The PDK used here is ASAP7 with modified .lib files: the timing, capacitance and power values were changed, while the .lef, .gds and wire RC files are unchanged. All results below are for the modified .lib, and differ from what the original PDK gives.

$ cat config.mk
export PLATFORM = asap7
export DESIGN_NAME = vqe_screening_scheduler
export DESIGN_NICKNAME = d
export VERILOG_FILES = /design/src/rtl/vqe_screening_scheduler.sv
export SDC_FILE = /design/constraint.sdc
export NUM_CORES = 1
export LEC_CHECK = 0
export BUFFER_PORTS_ARGS = -buffer_cell BUFx2_ASAP7_75t_R
export CAP_MARGIN = 10
export CORE_ASPECT_RATIO = 1.75
export CORE_MARGIN = 1.5
export CORE_UTILIZATION = 30
export CORNER = TC
export CTS_BUF_LIST = BUFx8_ASAP7_75t_R
export DETAILED_ROUTE_END_ITERATION = 10
export PLACE_DENSITY = 0.52
export SYNTH_ARGS = -nofsm -noshare
export SYNTH_HDL_FRONTEND = slang
export SYNTH_SLANG_ARGS = --single-unit
export TC_NLDM_LIB_FILES = /design/modified/asap7sc7p5t_AO_RVT_TT_nldm_211120.lib /design/modified/asap7sc7p5t_INVBUF_RVT_TT_nldm_220122.lib /design/modified/asap7sc7p5t_OA_RVT_TT_nldm_211120.lib /design/modified/asap7sc7p5t_SIMPLE_RVT_TT_nldm_211120.lib /design/modified/asap7sc7p5t_SEQ_RVT_TT_nldm_220123.lib
$ cat constraint.sdc
# times in ps, capacitances in fF
create_clock -name clk -period 1160 [get_ports clk]
set_clock_uncertainty 10 [all_clocks]
set_input_delay 116 -clock clk [delete_from_list [all_inputs] [get_ports clk]]
set_output_delay 116 -clock clk [all_outputs]
set_load 2 [all_outputs]
$ cat src/rtl/vqe_screening_scheduler.sv
// ---------------------------------------------------------------------------
// vqe_screening_scheduler
//
// Runs a screening campaign over the masked MOF-74 metal candidates
// (0..5 = Mg, Fe, Co, Ni, Cu, Zn). For each enabled candidate it launches
// one VQE simulation and counts energy-measurement pulses until the run is
// complete. It keeps the best accepted candidate, ranked by catalyst score
// with stability as the tie-break.
//
// Ports:
//   clk, reset             clock, synchronous active-high reset
//   start                  begin a campaign (only honoured while idle)
//   abort                  terminate the running campaign
//   material_mask[5:0]     bit i enables candidate i, latched on start
//   vqe_hamiltonian_ready  one-cycle launch strobe to the VQE
//   vqe_material_sel[2:0]  candidate currently being simulated
//   vqe_energy_ready       one-cycle measurement pulse from the VQE
//   vqe_ground_energy      ground-state energy, valid with the pulse
//   vqe_catalyst_score     IEEE-754 single, valid with the pulse
//   vqe_stability          IEEE-754 single, valid with the pulse
//   busy                   campaign in progress
//   done                   one-cycle pulse at normal completion
//   aborted                one-cycle pulse when a campaign is aborted
//   timeout_err            sticky run-timeout flag, cleared on start
//   best_valid             at least one result was accepted
//   best_material/score/stability/energy   best candidate so far
//   runs_completed         runs finished without timeout this campaign
// ---------------------------------------------------------------------------
module vqe_screening_scheduler #(
   parameter int NUM_MATERIALS = 6,
   parameter int MEAS_PER_RUN  = 10,
   parameter int SETTLE_CYCLES = 2,
   parameter int TIMEOUT       = 64
) (
   input  logic        clk,
   input  logic        reset,
   input  logic        start,
   input  logic        abort,
   input  logic [5:0]  material_mask,
   output logic        vqe_hamiltonian_ready,
   output logic [2:0]  vqe_material_sel,
   input  logic        vqe_energy_ready,
   input  logic [31:0] vqe_ground_energy,
   input  logic [31:0] vqe_catalyst_score,
   input  logic [31:0] vqe_stability,
   output logic        busy,
   output logic        done,
   output logic        aborted,
   output logic        timeout_err,
   output logic        best_valid,
   output logic [2:0]  best_material,
   output logic [31:0] best_score,
   output logic [31:0] best_stability,
   output logic [31:0] best_energy,
   output logic [2:0]  runs_completed
);

   localparam int MW = $clog2(MEAS_PER_RUN + 1);
   localparam int TW = $clog2(TIMEOUT + 1);
   localparam int SW = $clog2(SETTLE_CYCLES + 1);

   localparam logic [MW-1:0] MEAS_LAST   = MW'(MEAS_PER_RUN - 1);
   localparam logic [TW-1:0] TMO_LAST    = TW'(TIMEOUT - 1);
   localparam logic [SW-1:0] SETTLE_LAST = SW'(SETTLE_CYCLES - 1);

   typedef enum logic [2:0] {
      IDLE,
      SCAN,
      LAUNCH,
      WAIT_MEAS,
      SETTLE,
      DONE
   } state_t;

   state_t        state;
   logic [5:0]    mask_q;
   logic [3:0]    ptr;
   logic [MW-1:0] meas_cnt;
   logic [TW-1:0] tmo_cnt;
   logic [SW-1:0] settle_cnt;

   logic          scan_found;
   logic [2:0]    scan_idx;
   logic          sample_ok;
   logic          sample_better;

   // Priority search for the lowest enabled candidate at or above the
   // pointer. Walking downwards lets the lowest match overwrite the others.
   always_comb begin
      scan_found = 1'b0;
      scan_idx   = 3'd0;
      for (int i = NUM_MATERIALS - 1; i >= 0; i--) begin
         if (mask_q[i] && (4'(i) >= ptr)) begin
            scan_found = 1'b1;
            scan_idx   = 3'(i);
         end
      end
   end

   // Positive IEEE-754 singles order like unsigned integers, so the
   // concatenation {score, stability} ranks by score first, then stability.
   // Strictly-greater keeps the lower index on a tie since candidates are
   // visited in ascending order.
   always_comb begin
      sample_ok     = ~vqe_catalyst_score[31] & ~vqe_stability[31];
      sample_better = ~best_valid |
                      ({vqe_catalyst_score, vqe_stability} >
                       {best_score, best_stability});
   end

   // Campaign sequencer. Strobes default low every cycle so each one is a
   // single-cycle pulse. The timeout counter restarts at 1 on a launch or a
   // pulse, so it equals the number of cycles elapsed since that event, and
   // the timeout is taken in the cycle before it would reach TIMEOUT; this
   // makes timeout_err visible exactly TIMEOUT cycles after the last event.
   // Abort is checked before the state case so it wins over any transition.
   always_ff @(posedge clk) begin
      if (reset) begin
         state                 <= IDLE;
         mask_q                <= 6'd0;
         ptr                   <= 4'd0;
         meas_cnt              <= '0;
         tmo_cnt               <= '0;
         settle_cnt            <= '0;
         vqe_hamiltonian_ready <= 1'b0;
         vqe_material_sel      <= 3'd0;
         busy                  <= 1'b0;
         done                  <= 1'b0;
         aborted               <= 1'b0;
         timeout_err           <= 1'b0;
         best_valid            <= 1'b0;
         best_material         <= 3'd0;
         best_score            <= 32'd0;
         best_stability        <= 32'd0;
         best_energy           <= 32'd0;
         runs_completed        <= 3'd0;
      end else begin
         vqe_hamiltonian_ready <= 1'b0;
         done                  <= 1'b0;
         aborted               <= 1'b0;

         if (abort && (state != IDLE)) begin
            state   <= IDLE;
            busy    <= 1'b0;
            aborted <= 1'b1;
         end else begin
            case (state)
               IDLE: begin
                  if (start) begin
                     mask_q         <= material_mask;
                     ptr            <= 4'd0;
                     best_valid     <= 1'b0;
                     best_material  <= 3'd0;
                     best_score     <= 32'd0;
                     best_stability <= 32'd0;
                     best_energy    <= 32'd0;
                     runs_completed <= 3'd0;
                     timeout_err    <= 1'b0;
                     busy           <= 1'b1;
                     state          <= SCAN;
                  end
               end

               SCAN: begin
                  if (scan_found) begin
                     vqe_material_sel      <= scan_idx;
                     vqe_hamiltonian_ready <= 1'b1;
                     state                 <= LAUNCH;
                  end else begin
                     done  <= 1'b1;
                     state <= DONE;
                  end
               end

               LAUNCH: begin
                  meas_cnt <= '0;
                  tmo_cnt  <= TW'(1);
                  state    <= WAIT_MEAS;
               end

               WAIT_MEAS: begin
                  if (vqe_energy_ready) begin
                     tmo_cnt <= TW'(1);
                     if (meas_cnt == MEAS_LAST) begin
                        runs_completed <= runs_completed + 3'd1;
                        if (sample_ok && sample_better) begin
                           best_valid     <= 1'b1;
                           best_material  <= vqe_material_sel;
                           best_score     <= vqe_catalyst_score;
                           best_stability <= vqe_stability;
                           best_energy    <= vqe_ground_energy;
                        end
                        settle_cnt <= '0;
                        state      <= SETTLE;
                     end else begin
                        meas_cnt <= meas_cnt + MW'(1);
                     end
                  end else if (tmo_cnt == TMO_LAST) begin
                     timeout_err <= 1'b1;
                     settle_cnt  <= '0;
                     state       <= SETTLE;
                  end else begin
                     tmo_cnt <= tmo_cnt + TW'(1);
                  end
               end

               SETTLE: begin
                  if (settle_cnt == SETTLE_LAST) begin
                     ptr   <= {1'b0, vqe_material_sel} + 4'd1;
                     state <= SCAN;
                  end else begin
                     settle_cnt <= settle_cnt + SW'(1);
                  end
               end

               DONE: begin
                  busy  <= 1'b0;
                  state <= IDLE;
               end

               default: state <= IDLE;
            endcase
         end
      end
   end

endmodule

$ cat asap7_excerpts/config.mk
# Excerpt of asap7/config.mk
# The design's config.mk overrides what is set with ?=.
export DONT_USE_CELLS          = *x1p*_ASAP7* *xp*_ASAP7*
export DONT_USE_CELLS          += SDF* ICG*
export IO_PLACER_H             ?= M4
export IO_PLACER_V             ?= M5
export PLACE_DENSITY ?= 0.60
export MIN_ROUTING_LAYER       ?= M2
export MIN_CLK_ROUTING_LAYER   ?= M4
export MAX_ROUTING_LAYER       ?= M7
$ cat asap7_excerpts/tech.lef
# Excerpt of asap7/lef/asap7_tech_1x_201209.lef
LAYER M2
  TYPE ROUTING ;
  DIRECTION HORIZONTAL ;
  WIDTH 0.018 ;
  PITCH 0.045 0.036 ;
END M2
LAYER M3
  TYPE ROUTING ;
  DIRECTION VERTICAL ;
  PITCH 0.036 ;
  WIDTH 0.018 ;
END M3
LAYER M4
  TYPE ROUTING ;
  DIRECTION HORIZONTAL ;
  PITCH 0.048 ;
  WIDTH 0.024 ;
END M4
LAYER M5
  TYPE ROUTING ;
  DIRECTION VERTICAL ;
  PITCH 0.048 ;
  WIDTH 0.024 ;
END M5
LAYER M6
  TYPE ROUTING ;
  DIRECTION HORIZONTAL ;
  PITCH 0.064 ;
  WIDTH 0.032 ;
END M6
LAYER M7
  TYPE ROUTING ;
  DIRECTION VERTICAL ;
  PITCH 0.064 ;
  WIDTH 0.032 ;
  TYPE ROUTING ;
  DIRECTION VERTICAL ;
END M7
# Excerpt of asap7/lef/asap7sc7p5t_28_R_1x_220121a.lef
SITE asap7sc7p5t
  CLASS CORE ;
  SIZE 0.054 BY 0.270 ;
END asap7sc7p5t
$ cat asap7_excerpts/setRC.tcl
# Excerpt of asap7/setRC.tcl
# Resistance in kohm and capacitance in fF, per um of wire. Final timing uses extracted values instead.
set_layer_rc -layer M2 -resistance 4.62311E-02 -capacitance 1.84542E-01
set_layer_rc -layer M3 -resistance 3.63251E-02 -capacitance 1.53955E-01
set_layer_rc -layer M4 -resistance 2.03083E-02 -capacitance 1.89434E-01
set_layer_rc -layer M5 -resistance 1.93005E-02 -capacitance 1.71593E-01
set_layer_rc -layer M6 -resistance 1.18619E-02 -capacitance 1.76146E-01
set_layer_rc -layer M7 -resistance 1.25311E-02 -capacitance 1.47030E-01
set_wire_rc -signal -resistance 3.23151E-02 -capacitance 1.73323E-01
set_wire_rc -clock -resistance 5.13971E-02 -capacitance 1.44549E-01
$ cat asap7_excerpts/modified/cells.lib
/* modified .lib: these are not the original PDK's values */
/* An excerpt, not the whole library; the values are the modified ones that the flow read. It holds,
   for a selection of cell families, the type with the most total area after synthesis (run 1). It
   also covers part of the worst setup path after synthesis (run 1). Delay tables are given for some
   arcs of that path, cut to the rows and columns near its slews and loads. Where several tables fit
   an arc's edges, the slowest sets its delay; tables that set no delay on this path are left out.
   Further tables are examples, with their first few index points only. Units and nominal
   conditions, the same in each file, are given once. Other cells, attributes and tables are
   omitted. */
/* /design/modified/asap7sc7p5t_AO_RVT_TT_nldm_211120.lib (modified) */
library (asap7sc7p5t_AO_RVT_TT_nldm_211120) {
  delay_model : table_lookup;
  capacitive_load_unit (1,ff);
  leakage_power_unit : "1pW";
  time_unit : "1ps";
  voltage_unit : "1V";
  nom_voltage : 0.7;
  lu_table_template (delay_template_7x7_x1) {
    variable_1 : input_net_transition;
    variable_2 : total_output_net_capacitance;
  }
  cell (AO21x1_ASAP7_75t_R) {
    area : 0.08748;
    leakage_power () {
      value : 66.7332;
    }
    pin (Y) {
      direction : output;
      function : "(A1 * A2) + (B)";
      timing () {
        related_pin : "A1";
        timing_sense : positive_unate;
        timing_type : combinational;
        cell_rise (delay_template_7x7_x1) {
          index_1 ("5, 10, 20");
          index_2 ("0.72, 1.44");
          values ( \
            "16.9968, 20.3328", \
            "18.1262, 21.4606", \
            "20.2007, 23.5387" \
          );
        }
      }
    }
    pin (A1) {
      direction : input;
      capacitance : 0.767314;
    }
    pin (A2) {
      direction : input;
      capacitance : 0.786628;
    }
    pin (B) {
      direction : input;
      capacitance : 0.787617;
    }
  }
}
/* /design/modified/asap7sc7p5t_INVBUF_RVT_TT_nldm_220122.lib (modified) */
library (asap7sc7p5t_INVBUF_RVT_TT_nldm_211120) {
  lu_table_template (delay_template_7x7_x1) {
    variable_1 : input_net_transition;
    variable_2 : total_output_net_capacitance;
  }
  cell (BUFx2_ASAP7_75t_R) {
    area : 0.0729;
    leakage_power () {
      value : 55.9347;
    }
    pin (Y) {
      direction : output;
      function : "A";
    }
    pin (A) {
      direction : input;
      capacitance : 0.678534;
    }
  }
  cell (BUFx6f_ASAP7_75t_R) {
    area : 0.1458;
    pin (Y) {
      direction : output;
      function : "A";
      timing () {
        related_pin : "A";
        timing_sense : positive_unate;
        timing_type : combinational;
        cell_fall (delay_template_7x7_x1) {
          index_1 ("10, 20, 40");
          index_2 ("5.76, 11.52, 23.04");
          values ( \
            "18.9394, 22.5184, 28.9038", \
            "22.305, 25.8844, 32.2546", \
            "28.1222, 31.8259, 38.2484" \
          );
        }
      }
    }
    pin (A) {
      direction : input;
      capacitance : 1.52764;
    }
  }
  cell (INVx1_ASAP7_75t_R) {
    area : 0.04374;
    leakage_power () {
      value : 23.533;
    }
    pin (Y) {
      direction : output;
      function : "!A";
      timing () {
        related_pin : "A";
        timing_sense : negative_unate;
        timing_type : combinational;
        cell_rise (delay_template_7x7_x1) {
          index_1 ("5, 10, 20");
          index_2 ("0.72, 1.44, 2.88");
          values ( \
            "6.97622, 9.93966, 15.7313", \
            "8.78635, 11.7321, 17.486", \
            "11.7091, 15.4213, 21.3762" \
          );
        }
      }
    }
    pin (A) {
      direction : input;
      capacitance : 0.905095;
    }
  }
}
/* /design/modified/asap7sc7p5t_OA_RVT_TT_nldm_211120.lib (modified) */
library (asap7sc7p5t_OA_RVT_TT_nldm_211120) {
  lu_table_template (delay_template_7x7_x1) {
    variable_1 : input_net_transition;
    variable_2 : total_output_net_capacitance;
  }
  power_lut_template (power_template_7x7_x1) {
    variable_1 : input_transition_time;
    variable_2 : total_output_net_capacitance;
  }
  cell (OA211x2_ASAP7_75t_R) {
    area : 0.11664;
    leakage_power () {
      value : 123.588;
    }
    pin (Y) {
      direction : output;
      function : "(A1 * B * C) + (A2 * B * C)";
      timing () {
        related_pin : "A1";
        timing_sense : positive_unate;
        timing_type : combinational;
        cell_fall (delay_template_7x7_x1) {
          index_1 ("20, 40, 80");
          index_2 ("1.44, 2.88");
          values ( \
            "35.5988, 39.591", \
            "40.616, 44.5565", \
            "48.8805, 53.0457" \
          );
        }
      }
      internal_power () {
        related_pin : "C";
        when : "(!A1 * A2 * B)";
        rise_power (power_template_7x7_x1) {
          index_1 ("5, 10, 20");
          index_2 ("1.44, 2.88, 5.76");
          values ( \
            "0.127716, 0.131911, 0.137271", \
            "0.126378, 0.130668, 0.136396", \
            "0.125425, 0.129386, 0.13477" \
          );
        }
      }
    }
    pin (A1) {
      direction : input;
      capacitance : 0.492973;
    }
    pin (A2) {
      direction : input;
      capacitance : 0.522077;
    }
    pin (B) {
      direction : input;
      capacitance : 0.39775;
    }
    pin (C) {
      direction : input;
      capacitance : 0.408499;
    }
  }
  cell (OAI21x1_ASAP7_75t_R) {
    area : 0.11664;
    pin (Y) {
      direction : output;
      function : "(!A1 * !A2) + (!B)";
      timing () {
        related_pin : "B";
        timing_sense : negative_unate;
        timing_type : combinational;
        when : "(!A1 * A2)";
        cell_rise (delay_template_7x7_x1) {
          index_1 ("10, 20, 40");
          index_2 ("1.44, 2.88");
          values ( \
            "9.31762, 12.2626", \
            "12.3993, 16.0472", \
            "16.7053, 21.7296" \
          );
        }
      }
    }
    pin (A1) {
      direction : input;
      capacitance : 1.12352;
    }
    pin (A2) {
      direction : input;
      capacitance : 0.962022;
    }
    pin (B) {
      direction : input;
      capacitance : 1.2632;
    }
  }
}
/* /design/modified/asap7sc7p5t_SIMPLE_RVT_TT_nldm_211120.lib (modified) */
library (asap7sc7p5t_SIMPLE_RVT_TT_nldm_211120) {
  lu_table_template (delay_template_7x7_x1) {
    variable_1 : input_net_transition;
    variable_2 : total_output_net_capacitance;
  }
  power_lut_template (power_template_7x7_x1) {
    variable_1 : input_transition_time;
    variable_2 : total_output_net_capacitance;
  }
  cell (AND3x1_ASAP7_75t_R) {
    area : 0.08748;
    leakage_power () {
      value : 41.3116;
    }
    pin (Y) {
      direction : output;
      function : "(A * B * C)";
      internal_power () {
        related_pin : "C";
        rise_power (power_template_7x7_x1) {
          index_1 ("5, 10");
          index_2 ("0.72, 1.44, 2.88");
          values ( \
            "0.0980728, 0.102351, 0.106949", \
            "0.0948478, 0.0989298, 0.103556" \
          );
        }
      }
    }
    pin (A) {
      direction : input;
      capacitance : 0.701808;
    }
    pin (B) {
      direction : input;
      capacitance : 0.658088;
    }
    pin (C) {
      direction : input;
      capacitance : 0.657225;
    }
  }
  cell (AND4x1_ASAP7_75t_R) {
    area : 0.10206;
    pin (Y) {
      direction : output;
      function : "(A * B * C * D)";
      timing () {
        related_pin : "A";
        timing_sense : positive_unate;
        timing_type : combinational;
        cell_rise (delay_template_7x7_x1) {
          index_1 ("40, 80");
          index_2 ("0.72, 1.44");
          values ( \
            "48.7768, 54.5673", \
            "58.7051, 64.5255" \
          );
        }
      }
    }
    pin (A) {
      direction : input;
      capacitance : 0.707598;
    }
    pin (B) {
      direction : input;
      capacitance : 0.6575;
    }
    pin (C) {
      direction : input;
      capacitance : 0.653672;
    }
    pin (D) {
      direction : input;
      capacitance : 0.675657;
    }
  }
  cell (AND5x2_ASAP7_75t_R) {
    area : 0.2916;
    pin (Y) {
      direction : output;
      function : "(A * B * C * D * E)";
      timing () {
        related_pin : "E";
        timing_sense : positive_unate;
        timing_type : combinational;
        cell_rise (delay_template_7x7_x1) {
          index_1 ("20, 40");
          index_2 ("5.76, 11.52, 23.04");
          values ( \
            "72.7381, 90.8515, 123.645", \
            "76.9111, 95.0136, 127.802" \
          );
        }
      }
    }
    pin (A) {
      direction : input;
      capacitance : 1.18692;
    }
    pin (B) {
      direction : input;
      capacitance : 1.12928;
    }
    pin (C) {
      direction : input;
      capacitance : 1.1636;
    }
    pin (D) {
      direction : input;
      capacitance : 1.12767;
    }
    pin (E) {
      direction : input;
      capacitance : 1.11257;
    }
  }
  cell (MAJx2_ASAP7_75t_R) {
    area : 0.13122;
    leakage_power () {
      value : 116.018;
    }
    pin (Y) {
      direction : output;
      function : "(A * B) + (A * C) + (B * C)";
      timing () {
        related_pin : "A";
        timing_sense : positive_unate;
        timing_type : combinational;
        cell_rise (delay_template_7x7_x1) {
          index_1 ("5, 10, 20");
          index_2 ("1.44, 2.88, 5.76");
          values ( \
            "24.8594, 29.2706, 36.7606", \
            "26.5516, 30.9541, 38.4436", \
            "30.2623, 34.6476, 42.1362" \
          );
        }
      }
    }
    pin (A) {
      direction : input;
      capacitance : 0.723118;
    }
    pin (B) {
      direction : input;
      capacitance : 1.36453;
    }
    pin (C) {
      direction : input;
      capacitance : 1.1604;
    }
  }
  cell (NAND2x1_ASAP7_75t_R) {
    area : 0.08748;
    leakage_power () {
      value : 52.0042;
    }
    pin (Y) {
      direction : output;
      function : "(!A) + (!B)";
      timing () {
        related_pin : "B";
        timing_sense : negative_unate;
        timing_type : combinational;
        cell_rise (delay_template_7x7_x1) {
          index_1 ("5, 10, 20");
          index_2 ("0.72, 1.44, 2.88");
          values ( \
            "10.9447, 14.9274, 22.5473", \
            "13.2106, 17.1192, 24.755", \
            "17.3009, 21.8139, 29.4469" \
          );
        }
      }
    }
    pin (A) {
      direction : input;
      capacitance : 1.12881;
    }
    pin (B) {
      direction : input;
      capacitance : 1.12898;
    }
  }
  cell (NAND2x2_ASAP7_75t_R) {
    area : 0.1458;
    pin (Y) {
      direction : output;
      function : "(!A) + (!B)";
      timing () {
        related_pin : "B";
        timing_sense : negative_unate;
        timing_type : combinational;
        cell_fall (delay_template_7x7_x1) {
          index_1 ("20, 40");
          index_2 ("1.44, 2.88");
          values ( \
            "13.4767, 17.257", \
            "16.9543, 22.1862" \
          );
        }
      }
    }
    pin (A) {
      direction : input;
      capacitance : 2.19114;
    }
    pin (B) {
      direction : input;
      capacitance : 2.32505;
    }
  }
  cell (NOR2x1_ASAP7_75t_R) {
    area : 0.08748;
    leakage_power () {
      value : 59.0852;
    }
    pin (Y) {
      direction : output;
      function : "(!A * !B)";
      timing () {
        related_pin : "A";
        timing_sense : negative_unate;
        timing_type : combinational;
        cell_rise (delay_template_7x7_x1) {
          index_1 ("5, 10, 20");
          index_2 ("0.72, 1.44");
          values ( \
            "15.1937, 19.7867", \
            "17.6552, 22.2845", \
            "21.5634, 26.7146" \
          );
        }
      }
    }
    pin (A) {
      direction : input;
      capacitance : 1.35184;
    }
    pin (B) {
      direction : input;
      capacitance : 1.37319;
    }
  }
  cell (OR3x1_ASAP7_75t_R) {
    area : 0.08748;
    leakage_power () {
      value : 45.4418;
    }
    pin (Y) {
      direction : output;
      function : "(A) + (B) + (C)";
      timing () {
        related_pin : "A";
        timing_sense : positive_unate;
        timing_type : combinational;
        cell_rise (delay_template_7x7_x1) {
          index_1 ("5, 10");
          index_2 ("0.72, 1.44");
          values ( \
            "13.4377, 16.5286", \
            "15.1302, 18.2152" \
          );
        }
      }
    }
    pin (A) {
      direction : input;
      capacitance : 0.845858;
    }
    pin (B) {
      direction : input;
      capacitance : 0.790879;
    }
    pin (C) {
      direction : input;
      capacitance : 0.791288;
    }
  }
  cell (XOR2x2_ASAP7_75t_R) {
    area : 0.16038;
    leakage_power () {
      value : 186.65;
    }
    pin (Y) {
      direction : output;
      function : "(A * !B) + (!A * B)";
      timing () {
        related_pin : "A";
        timing_sense : positive_unate;
        timing_type : combinational;
        when : "!B";
        cell_rise (delay_template_7x7_x1) {
          index_1 ("5, 10, 20");
          index_2 ("1.44, 2.88");
          values ( \
            "35.6119, 41.6515", \
            "37.4768, 43.5123", \
            "40.9347, 46.942" \
          );
        }
      }
    }
    pin (A) {
      direction : input;
      capacitance : 1.25234;
    }
    pin (B) {
      direction : input;
      capacitance : 1.32196;
    }
  }
}
/* /design/modified/asap7sc7p5t_SEQ_RVT_TT_nldm_220123.lib (modified) */
library (asap7sc7p5t_SEQ_RVT_TT_nldm_220123) {
  lu_table_template (delay_template_7x7) {
    variable_1 : input_net_transition;
    variable_2 : total_output_net_capacitance;
  }
  power_lut_template (passive_power_template_7x1) {
    variable_1 : input_transition_time;
  }
  cell (DFFHQNx1_ASAP7_75t_R) {
    area : 0.2916;
    leakage_power () {
      value : 163.113;
    }
    pin (QN) {
      direction : output;
      function : "IQN";
      timing () {
        related_pin : "CLK";
        timing_sense : non_unate;
        timing_type : rising_edge;
        cell_rise (delay_template_7x7) {
          index_1 ("5, 10, 20");
          index_2 ("0.72, 1.44");
          values ( \
            "71.2661, 78.6729", \
            "73.8892, 81.3043", \
            "78.8418, 86.2591" \
          );
        }
      }
    }
    pin (CLK) {
      direction : input;
      capacitance : 0.650388;
      internal_power () {
        when : "(!D * !QN)";
        fall_power (passive_power_template_7x1) {
          index_1 ("5, 10");
          values ( \
            "0.52793, 0.524773" \
          );
        }
      }
    }
    pin (D) {
      direction : input;
      capacitance : 0.765586;
    }
    ff (IQN,IQNN) {
      clocked_on : "CLK";
      next_state : "!D";
    }
  }
}
# results with the modified .lib
# ---- Use of the excerpt's cells after synthesis (run 1)
# cell_type n total_area_um2
set synth_cells_by_type {}
lappend synth_cells_by_type {DFFHQNx1 137 39.949}
lappend synth_cells_by_type {AND3x1 214 18.721}
lappend synth_cells_by_type {OA211x2 128 14.930}
lappend synth_cells_by_type {AO21x1 96 8.398}
lappend synth_cells_by_type {INVx1 144 6.299}
lappend synth_cells_by_type {BUFx2 81 5.905}
lappend synth_cells_by_type {XOR2x2 34 5.453}
lappend synth_cells_by_type {NAND2x1 23 2.012}
lappend synth_cells_by_type {OR3x1 23 2.012}
lappend synth_cells_by_type {AND4x1 15 1.531}
lappend synth_cells_by_type {MAJx2 11 1.443}
lappend synth_cells_by_type {NOR2x1 16 1.400}
lappend synth_cells_by_type {BUFx6f 6 0.875}
lappend synth_cells_by_type {OAI21x1 7 0.816}
lappend synth_cells_by_type {AND5x2 1 0.292}
lappend synth_cells_by_type {NAND2x2 1 0.146}
lappend synth_cells_by_type {{other types (27)} 163 18.604}
lappend synth_cells_by_type {{all cells} 1100 128.785}

# ---- Cell delays on the worst setup path before layout (run 1)
# OpenSTA, ideal clock, no wires.
dict set report synth_path_start {
  path_type {input -> register}
  port_arrival_ps 116.0
}
# cell_type arc edge_in_out in_slew_ps load_cap_fF cell_delay_ps
set synth_path_arcs {}
lappend synth_path_arcs {NAND2x1 B->Y fall->rise 0.0 1.84 14.8}
lappend synth_path_arcs {AND4x1 A->Y rise->rise 42.1 1.30 53.9}
lappend synth_path_arcs {AND4x1 C->Y rise->rise 27.9 1.69 53.4}
lappend synth_path_arcs {AND5x2 E->Y rise->rise 32.0 2.90 66.3}
lappend synth_path_arcs {NAND2x2 B->Y rise->fall 31.9 2.06 17.5}
lappend synth_path_arcs {OA211x2 A1->Y fall->fall 20.1 1.53 35.9}
lappend synth_path_arcs {BUFx6f A->Y fall->fall 16.4 7.54 22.2}
lappend synth_path_arcs {OAI21x1 B->Y fall->rise 12.7 1.53 10.3}
lappend synth_path_arcs {BUFx6f A->Y rise->rise 27.4 8.48 24.7}
lappend synth_path_arcs {BUFx6f A->Y rise->rise 16.2 7.45 21.0}
lappend synth_path_arcs {AND3x2 B->Y rise->rise 14.5 0.77 38.8}
dict set report synth_capture {
  arrival_time_ps 474.9
  required_time_ps 1117.9
  path_slack_ps 643.1
}

# results with the modified .lib
==> results of run 1 <==
## final cells by class
type / count / area share (%)
clock inverters: 7 / 0.343
multi-input cells: 724 / 50.5
clock buffers: 23 / 2.71
repair buffers: 228 / 11.3
well taps: 202 / 3.96
flip-flops and latches: 137 / 26.9
inverters: 145 / 4.30
## synthesized netlist by cell type, types with 2 or more instances
library cell,n
AND3x1,214
OA22x2,2
OR4x1,2
AO22x1,14
AND3x2,2
XNOR2x2,3
XOR2x1,4
AO21x2,20
AO21x1,96
AO221x1,12
OR5x1,2
DFFHQNx1,137
OR2x2,11
OA211x2,128
AND4x1,15
AND5x1,2
BUFx2,81
OA21x2,20
OR3x1,23
OAI22x1,2
BUFx3,7
AOI211x1,3
AND2x2,33
NOR2x1,16
MAJx2,11
XOR2x2,34
AOI21x1,10
OAI21x1,7
INVx1,144
AOI221x1,3
AO32x1,3
BUFx6f,6
NAND2x1,23
## cell families after synthesis
logic type      after synthesis
flops                       137
compound gates              322
simple gates                349
xor+xnor                     42
buf+inv                     239
fa+ha+maj                    11
## power groups by stage
stage	Sequential, mW	Combinational [mW]	Clock [mW]
final	0.142	0.0970	0.147
after global routing	0.143	0.102	0.153
after CTS	0.143	0.0980	0.149
after detailed placement	0.147	0.0978	0
after global placement	0.147	0.0977	0
after floorplan	0.144	0.0848	0
## worst max path at each step
| stage | startpoint | end | depth (start not counted) |
|---|---|---|---|
| 4_1_cts | state[2] | best_energy[18] | 8 |
| 5_1_grt | state[2] | best_energy[18] | 8 |
| 2_1_floorplan | vqe_catalyst_score[31] | best_stability[31] | 11 |
| 6_report | state[2] | best_energy[30] | 8 |
| 3_3_place_gp | vqe_catalyst_score[31] | best_energy[26] | 10 |
| 3_5_place_dp | vqe_catalyst_score[31] | best_energy[26] | 10 |
## critical path: stages, from the launching register on
cell and delay, ps:
DFFHQNx1 155, INVx2 51, OR3x1 68, AOI21x1 42
NOR3x1 67, OA211x2 64, BUFx3 67, OA211x2 94
AO21x2 28
## sequential cells by signal (all words and copies together) (netlist names)
name and flops:
mask_q 6, best_score 32, done 1, busy 1
meas_cnt 4, vqe_hamiltonian_ready 1, runs_completed 3, state 3
ptr 4, best_energy 32, tmo_cnt 7, best_material 3
best_stability 32, best_valid 1, timeout_err 1, settle_cnt 2
vqe_material_sel 3, aborted 1
## routing by layer
| layer | global-route usage (%) | share of wire, % |
|---|---|---|
| M2 | 17.1 | 38 |
| M3 | 16.2 | 50 |
| M4 | 2.66 | 8.6 |
| M5 | 2.35 | 3.3 |
| M6 | 0 | 0 |
| M7 | 0 | 0 |
## through the flow
step	utilization, %	worst slack (ps)	std cells
floorplan	-	643	1100
detailed placement	33.9	469	1436
finish	34.9	455	1466
CTS	34.9	484	1466
global placement	33.9	469	1436
global route	34.9	435	1466
==> flow_summary.yaml, run 1 <==
pwr:
  p_sw_share_pct: 36.9
  clkPwrFrac_pct: 38.0
  power_frac_comb_pct: 25.1
  vdd_drop_max_mv: 1.25
  p_sw_mw: 0.142
  power_mw: 0.386
  p_leak_nw: 83.8
  seq_power_share_pct: 36.9
  power_density_nw_per_um2: 2600
  p_int_mw: 0.244
drt:
  wl_per_cell_um: 2.59
  wl_m3_um: 1900
  drt-total-wl_um: 3800
  routed_via_density: 7.42
  ant_nets: 0
  m2_length_um: 1440
  wl_m4_um: 327
  drtPass1Iterations: 5
  dr.first_iter.drc_count: 303
  drc: 0
  vias: 10900
placement:
  placed_area_um2: 144
  place_hpwl_um: 2630
  numPortBuffers: 217
  place.gp.congestion: 0.548
setup_path:
  rr_worst_depth: 8
  rrSetupSlack_ps: 455
  crit_path_end_kind: "flop"
  r2r_start: "state[2]"
  critPathLaunchType: "flop"
  worst-setup-path-type: "flop to flop"
  arrival_ps: 753
  timing.critical_path.required_ps: 1208
  timing.rr.end: "best_energy[30]"
  crit_path_max_fanout: 98
clocking:
  clockBufferDepth: 2
  hold_buffers: 0
  clk_latency_ps: 69
  h-tree-depth: 4
  cts.repair.resized: 0
  clock-sinks: 137
  cts_setup_buffers: 0
  numCtsBuffers: 17
  path_clk_slew_ps: 21
  cts_tree: "built"
  clockRootBuffer: "BUFx8"
timing:
  tightest_slew_ps: 307
  whs_ps: 65.1
  setup_violations: 0
  rsz0062_at_grt: "no"
  hold_viol_final: 0
  post-route-min-period_ps: 705
  drv_slew: 0
  tns_ps: 0
  relSlewSlack_pct: 4.17
  max_freq_mhz: 1420
  fin_crit_sh_pct: 60.8
yosys:
  synth_comb_area_leader: "compound AO/OA/AOI/OAI gates"
  synth_seq_cells: 137
  synth.area.top_cells: "DFFHQNx1, AND3x1, OA211x2, AO21x1, INVx1"
  yosys.area_share.simple_pct: 24.4
  yosysSeqAreaShare_pct: 31.0
  yosys.area_share.adder_pct: 1.12
  synthXorXnorAreaFrac_pct: 5.29
  synthesis.area_um2: 129
  synth_top_area_share_pct: 31.0
  synthFlopType: "DFFHQNx1"
  mappedNetlistNets: 1207
  async_reset_ff_share_pct: 0
  synth_cell_type_count: 43
  yosysTopAreaCell: "DFFHQNx1"
  post_synth.cell_area_avg_um2: 0.117
  synthCells: 1100
  yosysWarnings: 1
  synth-compound-area-share_pct: 27.5
cells_and_area:
  seqCellArea_um2: 39.9
  area_delta_synth_final_pct: 15.5
  finalNetCount: 1360
  antenna_cells: 0
  multiInputGateArea_um2: 75.1
  drive_above_1_share_pct: 41.8
  nFillCells: 2234
  layout_common_cells: "BUFx2, AND3x1, INVx1"
  final_common_cell: "BUFx2"
  final_area_um2: 149
floorplan:
  start_util_pct: 30.3
  dieArea_um2: 567
  core_area_um2: 426
  die_y_um: 30.4
  ios: 218
  num_rows: 101
  die_x_um: 18.7
worst_hold_path:
  hold_end: "mask_q[4]"
  holdCritPathClass: "input port to flop"
  worstHoldStart: "material_mask[4]"
  min_path_cells: 2
run:
  maxCapViolCount: 0
global_routing:
  grt_pass1_vias: 10100
  grt_max_degree: 99
  grt_pass1_wl_um: 5670
  grt-ovfl-total: 0
  grtUsageTotal_pct: 7.87
outcome:
  status: "completed"
No activity file was read; power rests on OpenSTA's default activity.
==> run 2: changes to the inputs <==
Settings changed: ABC_AREA set to 1, PLACE_DENSITY 0.52 to 0.51.
Clock period 1160 ps to 650 ps, I/O delays scaled along.
# results with the modified .lib
==> flow_summary.yaml, run 2 <==
drt:
  drc: 0
  dr.first_iter.drc_count: 149
  ant_nets: 0
  drt-total-wl_um: 3170
  drtPass1Iterations: 4
  vias: 9932
  wl_per_cell_um: 1.89
  routed_via_density: 5.94
timing:
  setup_violations: 0
  post-route-min-period_ps: 581
  rsz0062_at_grt: "no"
  max_freq_mhz: 1720
  relSlewSlack_pct: 33.0
  tns_ps: 0
  setup_ws_ps: 69.5
  tightest_slew_ps: 214
  drv_slew: 0
  fin_crit_sh_pct: 89.3
  hold_viol_final: 0
yosys:
  yosysWarnings: 1
  synth.top_cells.by_count: "INVx1, NAND2x1, DFFHQNx1"
  synthesis.area_um2: 140
  synth_top_area_share_pct: 28.6
  synthFlopType: "DFFHQNx1"
  mappedNetlistNets: 1348
  synth.area.top_cells: "DFFHQNx1, NAND2x1, AOI21x1, INVx1, NAND2x2"
  synth_seq_cells: 137
  async_reset_ff_share_pct: 0
  synthCells: 1241
  yosysTopAreaCell: "DFFHQNx1"
  synth_cell_type_count: 32
  synth.most_common_cell: "INVx1"
  post_synth.cell_area_avg_um2: 0.112
  yosysSeqAreaShare_pct: 28.6
cells_and_area:
  final_common_cell: "INVx1"
  drive_above_1_share_pct: 37.3
  stdcell_count: 1673
  area_delta_synth_final_pct: 16.7
  nFillCells: 2432
  antenna_cells: 0
  layout_common_cells: "INVx1, BUFx2, NAND2x1"
  finalNetCount: 1557
  reg_top3: "best_energy: 32 flops, best_score: 32 flops, best_stability: 32 flops"
pwr:
  power_density_nw_per_um2: 5650
  vdd_drop_max_mv: 2.13
  p_leak_nw: 85.0
setup_path:
  timing.critical_path.required_ps: 681
  cpMostUsedCell: "OR2x2"
  arrival_ps: 611
  crit_path_end_kind: "flop"
  r2r_start: "best_score[21]"
  rr_worst_depth: 15
  crit_path_max_fanout: 40
  worst-setup-path-type: "flop to flop"
  timing.rr.end: "best_energy[7]"
  cp_cell_sequence: "NAND2x1 -> NAND2x1 -> OR2x2 -> OR2x2 -> OR2x2 -> OR2x2 -> INVx2 -> NAND2x1 -> OR2x2 -> AOI21x1 -> OAI21x1 -> BUFx6f -> BUFx10 -> OR2x2 -> AOI21x1"
  critPathLaunchType: "flop"
  cpPeakStageDelay_ps: 112
  slowest_stage: "DFFHQNx1"
  rrSetupSlack_ps: 69
global_routing:
  grt_pass1_vias: 9850
  grt_max_degree: 58
  grtUsageTotal_pct: 6.42
  grt-ovfl-total: 0
  grt_pass1_wl_um: 4990
placement:
  numPortBuffers: 217
  dp_cells: 1635
  place_hpwl_um: 2510
  place.gp.congestion: 0.521
  place_ws_ps: 83.5
worst_hold_path:
  worstHoldStart: "material_mask[5]"
  holdCritPathClass: "input port to flop"
  hold_end: "mask_q[5]"
  min_path_cells: 3
floorplan:
  dieArea_um2: 609
  die_x_um: 19.3
  start_util_pct: 30.3
  ios: 218
  die_y_um: 31.5
  num_rows: 105
  core_area_um2: 461
clocking:
  h-tree-depth: 4
  clock-sinks: 137
  clockBufferDepth: 2
  clk_latency_ps: 68
  cts_setup_buffers: 0
  numCtsBuffers: 17
  clockRootBuffer: "BUFx8"
  hold_buffers: 6
  path_clk_slew_ps: 22
  cts_tree: "built"
  cts.repair.resized: 0
run:
  maxCapViolCount: 0
outcome:
  status: "completed"
## run 2: cell types whose count changed after synthesis, moves of 26 or more
cell,previous run,this run
OAI22x1,2,28
AND3x1,214,16
OAI21x1,7,40
XOR2x2,34,2
BUFx2,81,31
NAND2x2,1,81
AO21x1,96,41
NAND2x1,23,176
INVx1,144,283
AOI21x1,10,117
OR2x2,11,121
OA211x2,128,10
## run 2: worst max path at each step
stage,startpoint,cells past startpoint,end
CTS,best_score[21],15,best_score[9]
detailed placement,best_score[21],15,best_stability[17]
global placement,best_score[21],15,best_score[7]
finish,best_score[21],15,best_energy[7]
global route,best_score[30],14,best_score[3]
floorplan,best_score[21],15,best_score[31]
## run 2: kinds of logic (layout without fill, tap and decap cells)
| logic type | after synthesis | after routing | share of synthesized area [%] |
|---|---|---|---|
| simple gates | 468 | 468 | 32.8 |
| buf+inv | 340 | 562 | 13.1 |
| compound gates | 287 | 287 | 24.6 |
| flops | 137 | 137 | 28.6 |
| fa+ha+maj | 7 | 7 | 0.658 |
| xor+xnor | 2 | 2 | 0.230 |
## run 2: area by class of cell
type                            count  area, um2  share of cell area [%]
Inverter                          292       12.9                    7.95
Multi-Input combinational cell    764       81.3                    49.9
Timing Repair Buffer              238       18.3                    11.2
Clock inverter                     15       1.22                   0.752
Clock buffer                       17       2.97                    1.83
Sequential cell                   137       39.9                    24.5
Tap cell                          210       6.12                    3.76
## run 2: metal layers
| layer | up-vias | track usage [%] | wire length, um |
|---|---|---|---|
| M5 | 0 | 2.26 | 141 |
| M2 | 5224 | 13.2 | 1230 |
| M6 | 0 | 0 | 0 |
| M4 | 106 | 2.96 | 264 |
| M3 | 368 | 12.9 | 1530 |
| M7 | - | 0 | 0 |
| M1 | 4234 | - | - |
## run 2: through the flow
| stage | instance area, um2 | hold WS [ps] | util (%) | power, mW |
|---|---|---|---|---|
| after floorplan | 140 | 59.4 | - | 0.659 |
| after global placement | 158 | 77.7 | 34.3 | 0.681 |
| after detailed placement | 158 | 77.7 | 34.3 | 0.684 |
| after CTS | 163 | 13.0 | 35.3 | 0.933 |
| after global routing | 163 | 11.4 | 35.3 | 0.956 |
| final | 163 | 16.7 | 35.3 | 0.919 |
## run 2: worst max-delay path: cells and delay by family (launching register included)
| family | cells | cell delay (ps) |
|---|---|---|
| AO/OA/AOI/OAI | 3 | 57 |
| AND/OR/NAND/NOR | 9 | 267 |
| flip-flops | 1 | 112 |
| buffers and inverters | 3 | 81 |
## run 2: where the power goes
part / total, mW / internal, mW / switching (mW)
sequential: 0.276 / 0.258 / 0.0181
clock: 0.250 / 0.109 / 0.141
combinational: 0.393 / 0.109 / 0.285
==> run 3: changes to the inputs <==
Settings changed: ABC_AREA 1 to unset, PLACE_DENSITY 0.51 to 0.52.
# results with the modified .lib
==> flow_summary.yaml, run 3 (same netlist as run 1, synthesis figures left out) <==
floorplan:
  die_y_um: 30.4
  core_area_um2: 426
  start_util_pct: 30.3
  die_x_um: 18.7
  num_rows: 101
  ios: 218
  dieArea_um2: 567
timing:
  fin_crit_sh_pct: 96.5
  rsz0062_at_grt: "no"
  setup_ws_ps: 22.7
  hold_viol_final: 0
  drv_slew: 0
  post-route-min-period_ps: 627
  tightest_slew_ps: 213
  setup_violations: 0
  relSlewSlack_pct: 33.3
  tns_ps: 0
  max_freq_mhz: 1590
setup_path:
  crit_path_end_kind: "flop"
  rr_worst_depth: 9
  crit_path_max_fanout: 72
  cpPeakStageDelay_ps: 96
  arrival_ps: 663
  cpMostUsedCell: "AND4x1"
  timing.rr.end: "best_energy[30]"
  rrSetupSlack_ps: 23
  r2r_start: "best_score[31]"
  cp_cell_sequence: "NAND2x1 -> AND4x1 -> AND4x1 -> AND5x2 -> NAND2x2 -> OA211x2 -> OAI21x1 -> BUFx6f -> AO21x2"
  timing.critical_path.required_ps: 686
  worst-setup-path-type: "flop to flop"
  slowest_stage: "DFFHQNx1"
  critPathLaunchType: "flop"
drt:
  dr.first_iter.drc_count: 260
  ant_nets: 0
  vias: 10700
  drtPass1Iterations: 4
  drt-total-wl_um: 3750
  drc: 0
  wl_per_cell_um: 2.53
  routed_via_density: 7.24
clocking:
  clockRootBuffer: "BUFx8"
  cts_tree: "built"
  cts_setup_buffers: 0
  cts.repair.resized: 0
  path_clk_slew_ps: 19
  clk_latency_ps: 68
  h-tree-depth: 4
  numCtsBuffers: 17
  clockBufferDepth: 2
  hold_buffers: 0
  clock-sinks: 137
run:
  maxCapViolCount: 0
global_routing:
  grt_max_degree: 75
  grt_pass1_wl_um: 5600
  grt_pass1_vias: 10100
  grt-ovfl-total: 0
  grtUsageTotal_pct: 7.77
cells_and_area:
  reg_top3: "best_energy: 32 flops, best_score: 32 flops, best_stability: 32 flops"
  final_common_cell: "BUFx2"
  area_delta_synth_final_pct: 16.8
  drive_above_1_share_pct: 42.6
  layout_common_cells: "BUFx2, AND3x1, INVx1"
  finalNetCount: 1375
  nFillCells: 2240
  antenna_cells: 0
worst_hold_path:
  hold_end: "mask_q[4]"
  worstHoldStart: "material_mask[4]"
  min_path_cells: 2
  holdCritPathClass: "input port to flop"
placement:
  place.gp.congestion: 0.536
  place_ws_ps: 54.6
  numPortBuffers: 217
  place_hpwl_um: 2710
pwr:
  p_leak_nw: 85.2
  vdd_drop_max_mv: 1.62
  power_density_nw_per_um2: 4660
outcome:
  status: "completed"
-- run 3: cell count changes in the layout (fill, tap and decap cells not counted), sizes merged, moves of 26 or more --
cell | before | now
AND3 | 16 | 216
OR2 | 121 | 11
AO21 | 41 | 116
NAND2 | 257 | 24
OAI21 | 40 | 7
AOI21 | 117 | 10
OA211 | 10 | 128
XOR2 | 2 | 38
OAI22 | 28 | 2
INV | 307 | 154
-- run 3: power by group --
part	internal, mW	switching, mW
clock network	0.133	0.134
logic	0.0623	0.120
registers	0.243	0.00910
-- run 3: how the worst max path moves through the flow --
stage	from	end
after floorplan	best_score[31]	best_stability[31]
after global placement	best_score[31]	best_stability[31]
after detailed placement	best_score[31]	best_stability[31]
after CTS	best_score[31]	best_energy[29]
after global routing	best_score[31]	best_energy[29]
final	best_score[31]	best_energy[30]
-- run 3: worst max-delay path: cells and delay by family (launching register included) --
kind	cells	cell delay, ps
AO/OA/AOI/OAI	3	138
flip-flops	1	96
buffers and inverters	1	45
AND/OR/NAND/NOR	5	248
-- run 3: stage by stage --
stage / power, mW / utilization, % / instances / instance area (um2) / hold WS, ps
finish: 0.701 / 35.3 / 1482 / 150 / 14.6
global route: 0.724 / 35.3 / 1482 / 150 / 9.17
CTS: 0.708 / 35.3 / 1482 / 150 / 9.94
detailed placement: 0.445 / 34.3 / 1451 / 146 / 76.5
global placement: 0.445 / 34.3 / 1451 / 146 / 75.9
floorplan: 0.409 / - / 1100 / 129 / 71.0
-- run 3: layout make-up --
cell class	instances	area (um2)	share of cell area, %
Clock buffer	22	3.85	2.56
Clock inverter	9	0.773	0.514
Inverter	145	6.40	4.26
Multi-Input combinational cell	724	75.1	49.9
Sequential cell	137	39.9	26.6
Tap cell	202	5.89	3.92
Timing Repair Buffer	243	18.4	12.3
-- run 3: metal layers --
| metal | vias up | global-route usage (%) | part of all wire (%) | wire [um] |
|---|---|---|---|---|
| M4 | 102 | 2.69 | 8.5 | 318 |
| M2 | 5861 | 16.6 | 38 | 1440 |
| M7 | - | 0 | 0 | 0 |
| M6 | 0 | 0 | 0 | 0 |
| M1 | 4209 | - | - | - |
| M5 | 0 | 2.38 | 3.4 | 129 |
| M3 | 561 | 16.1 | 50 | 1860 |
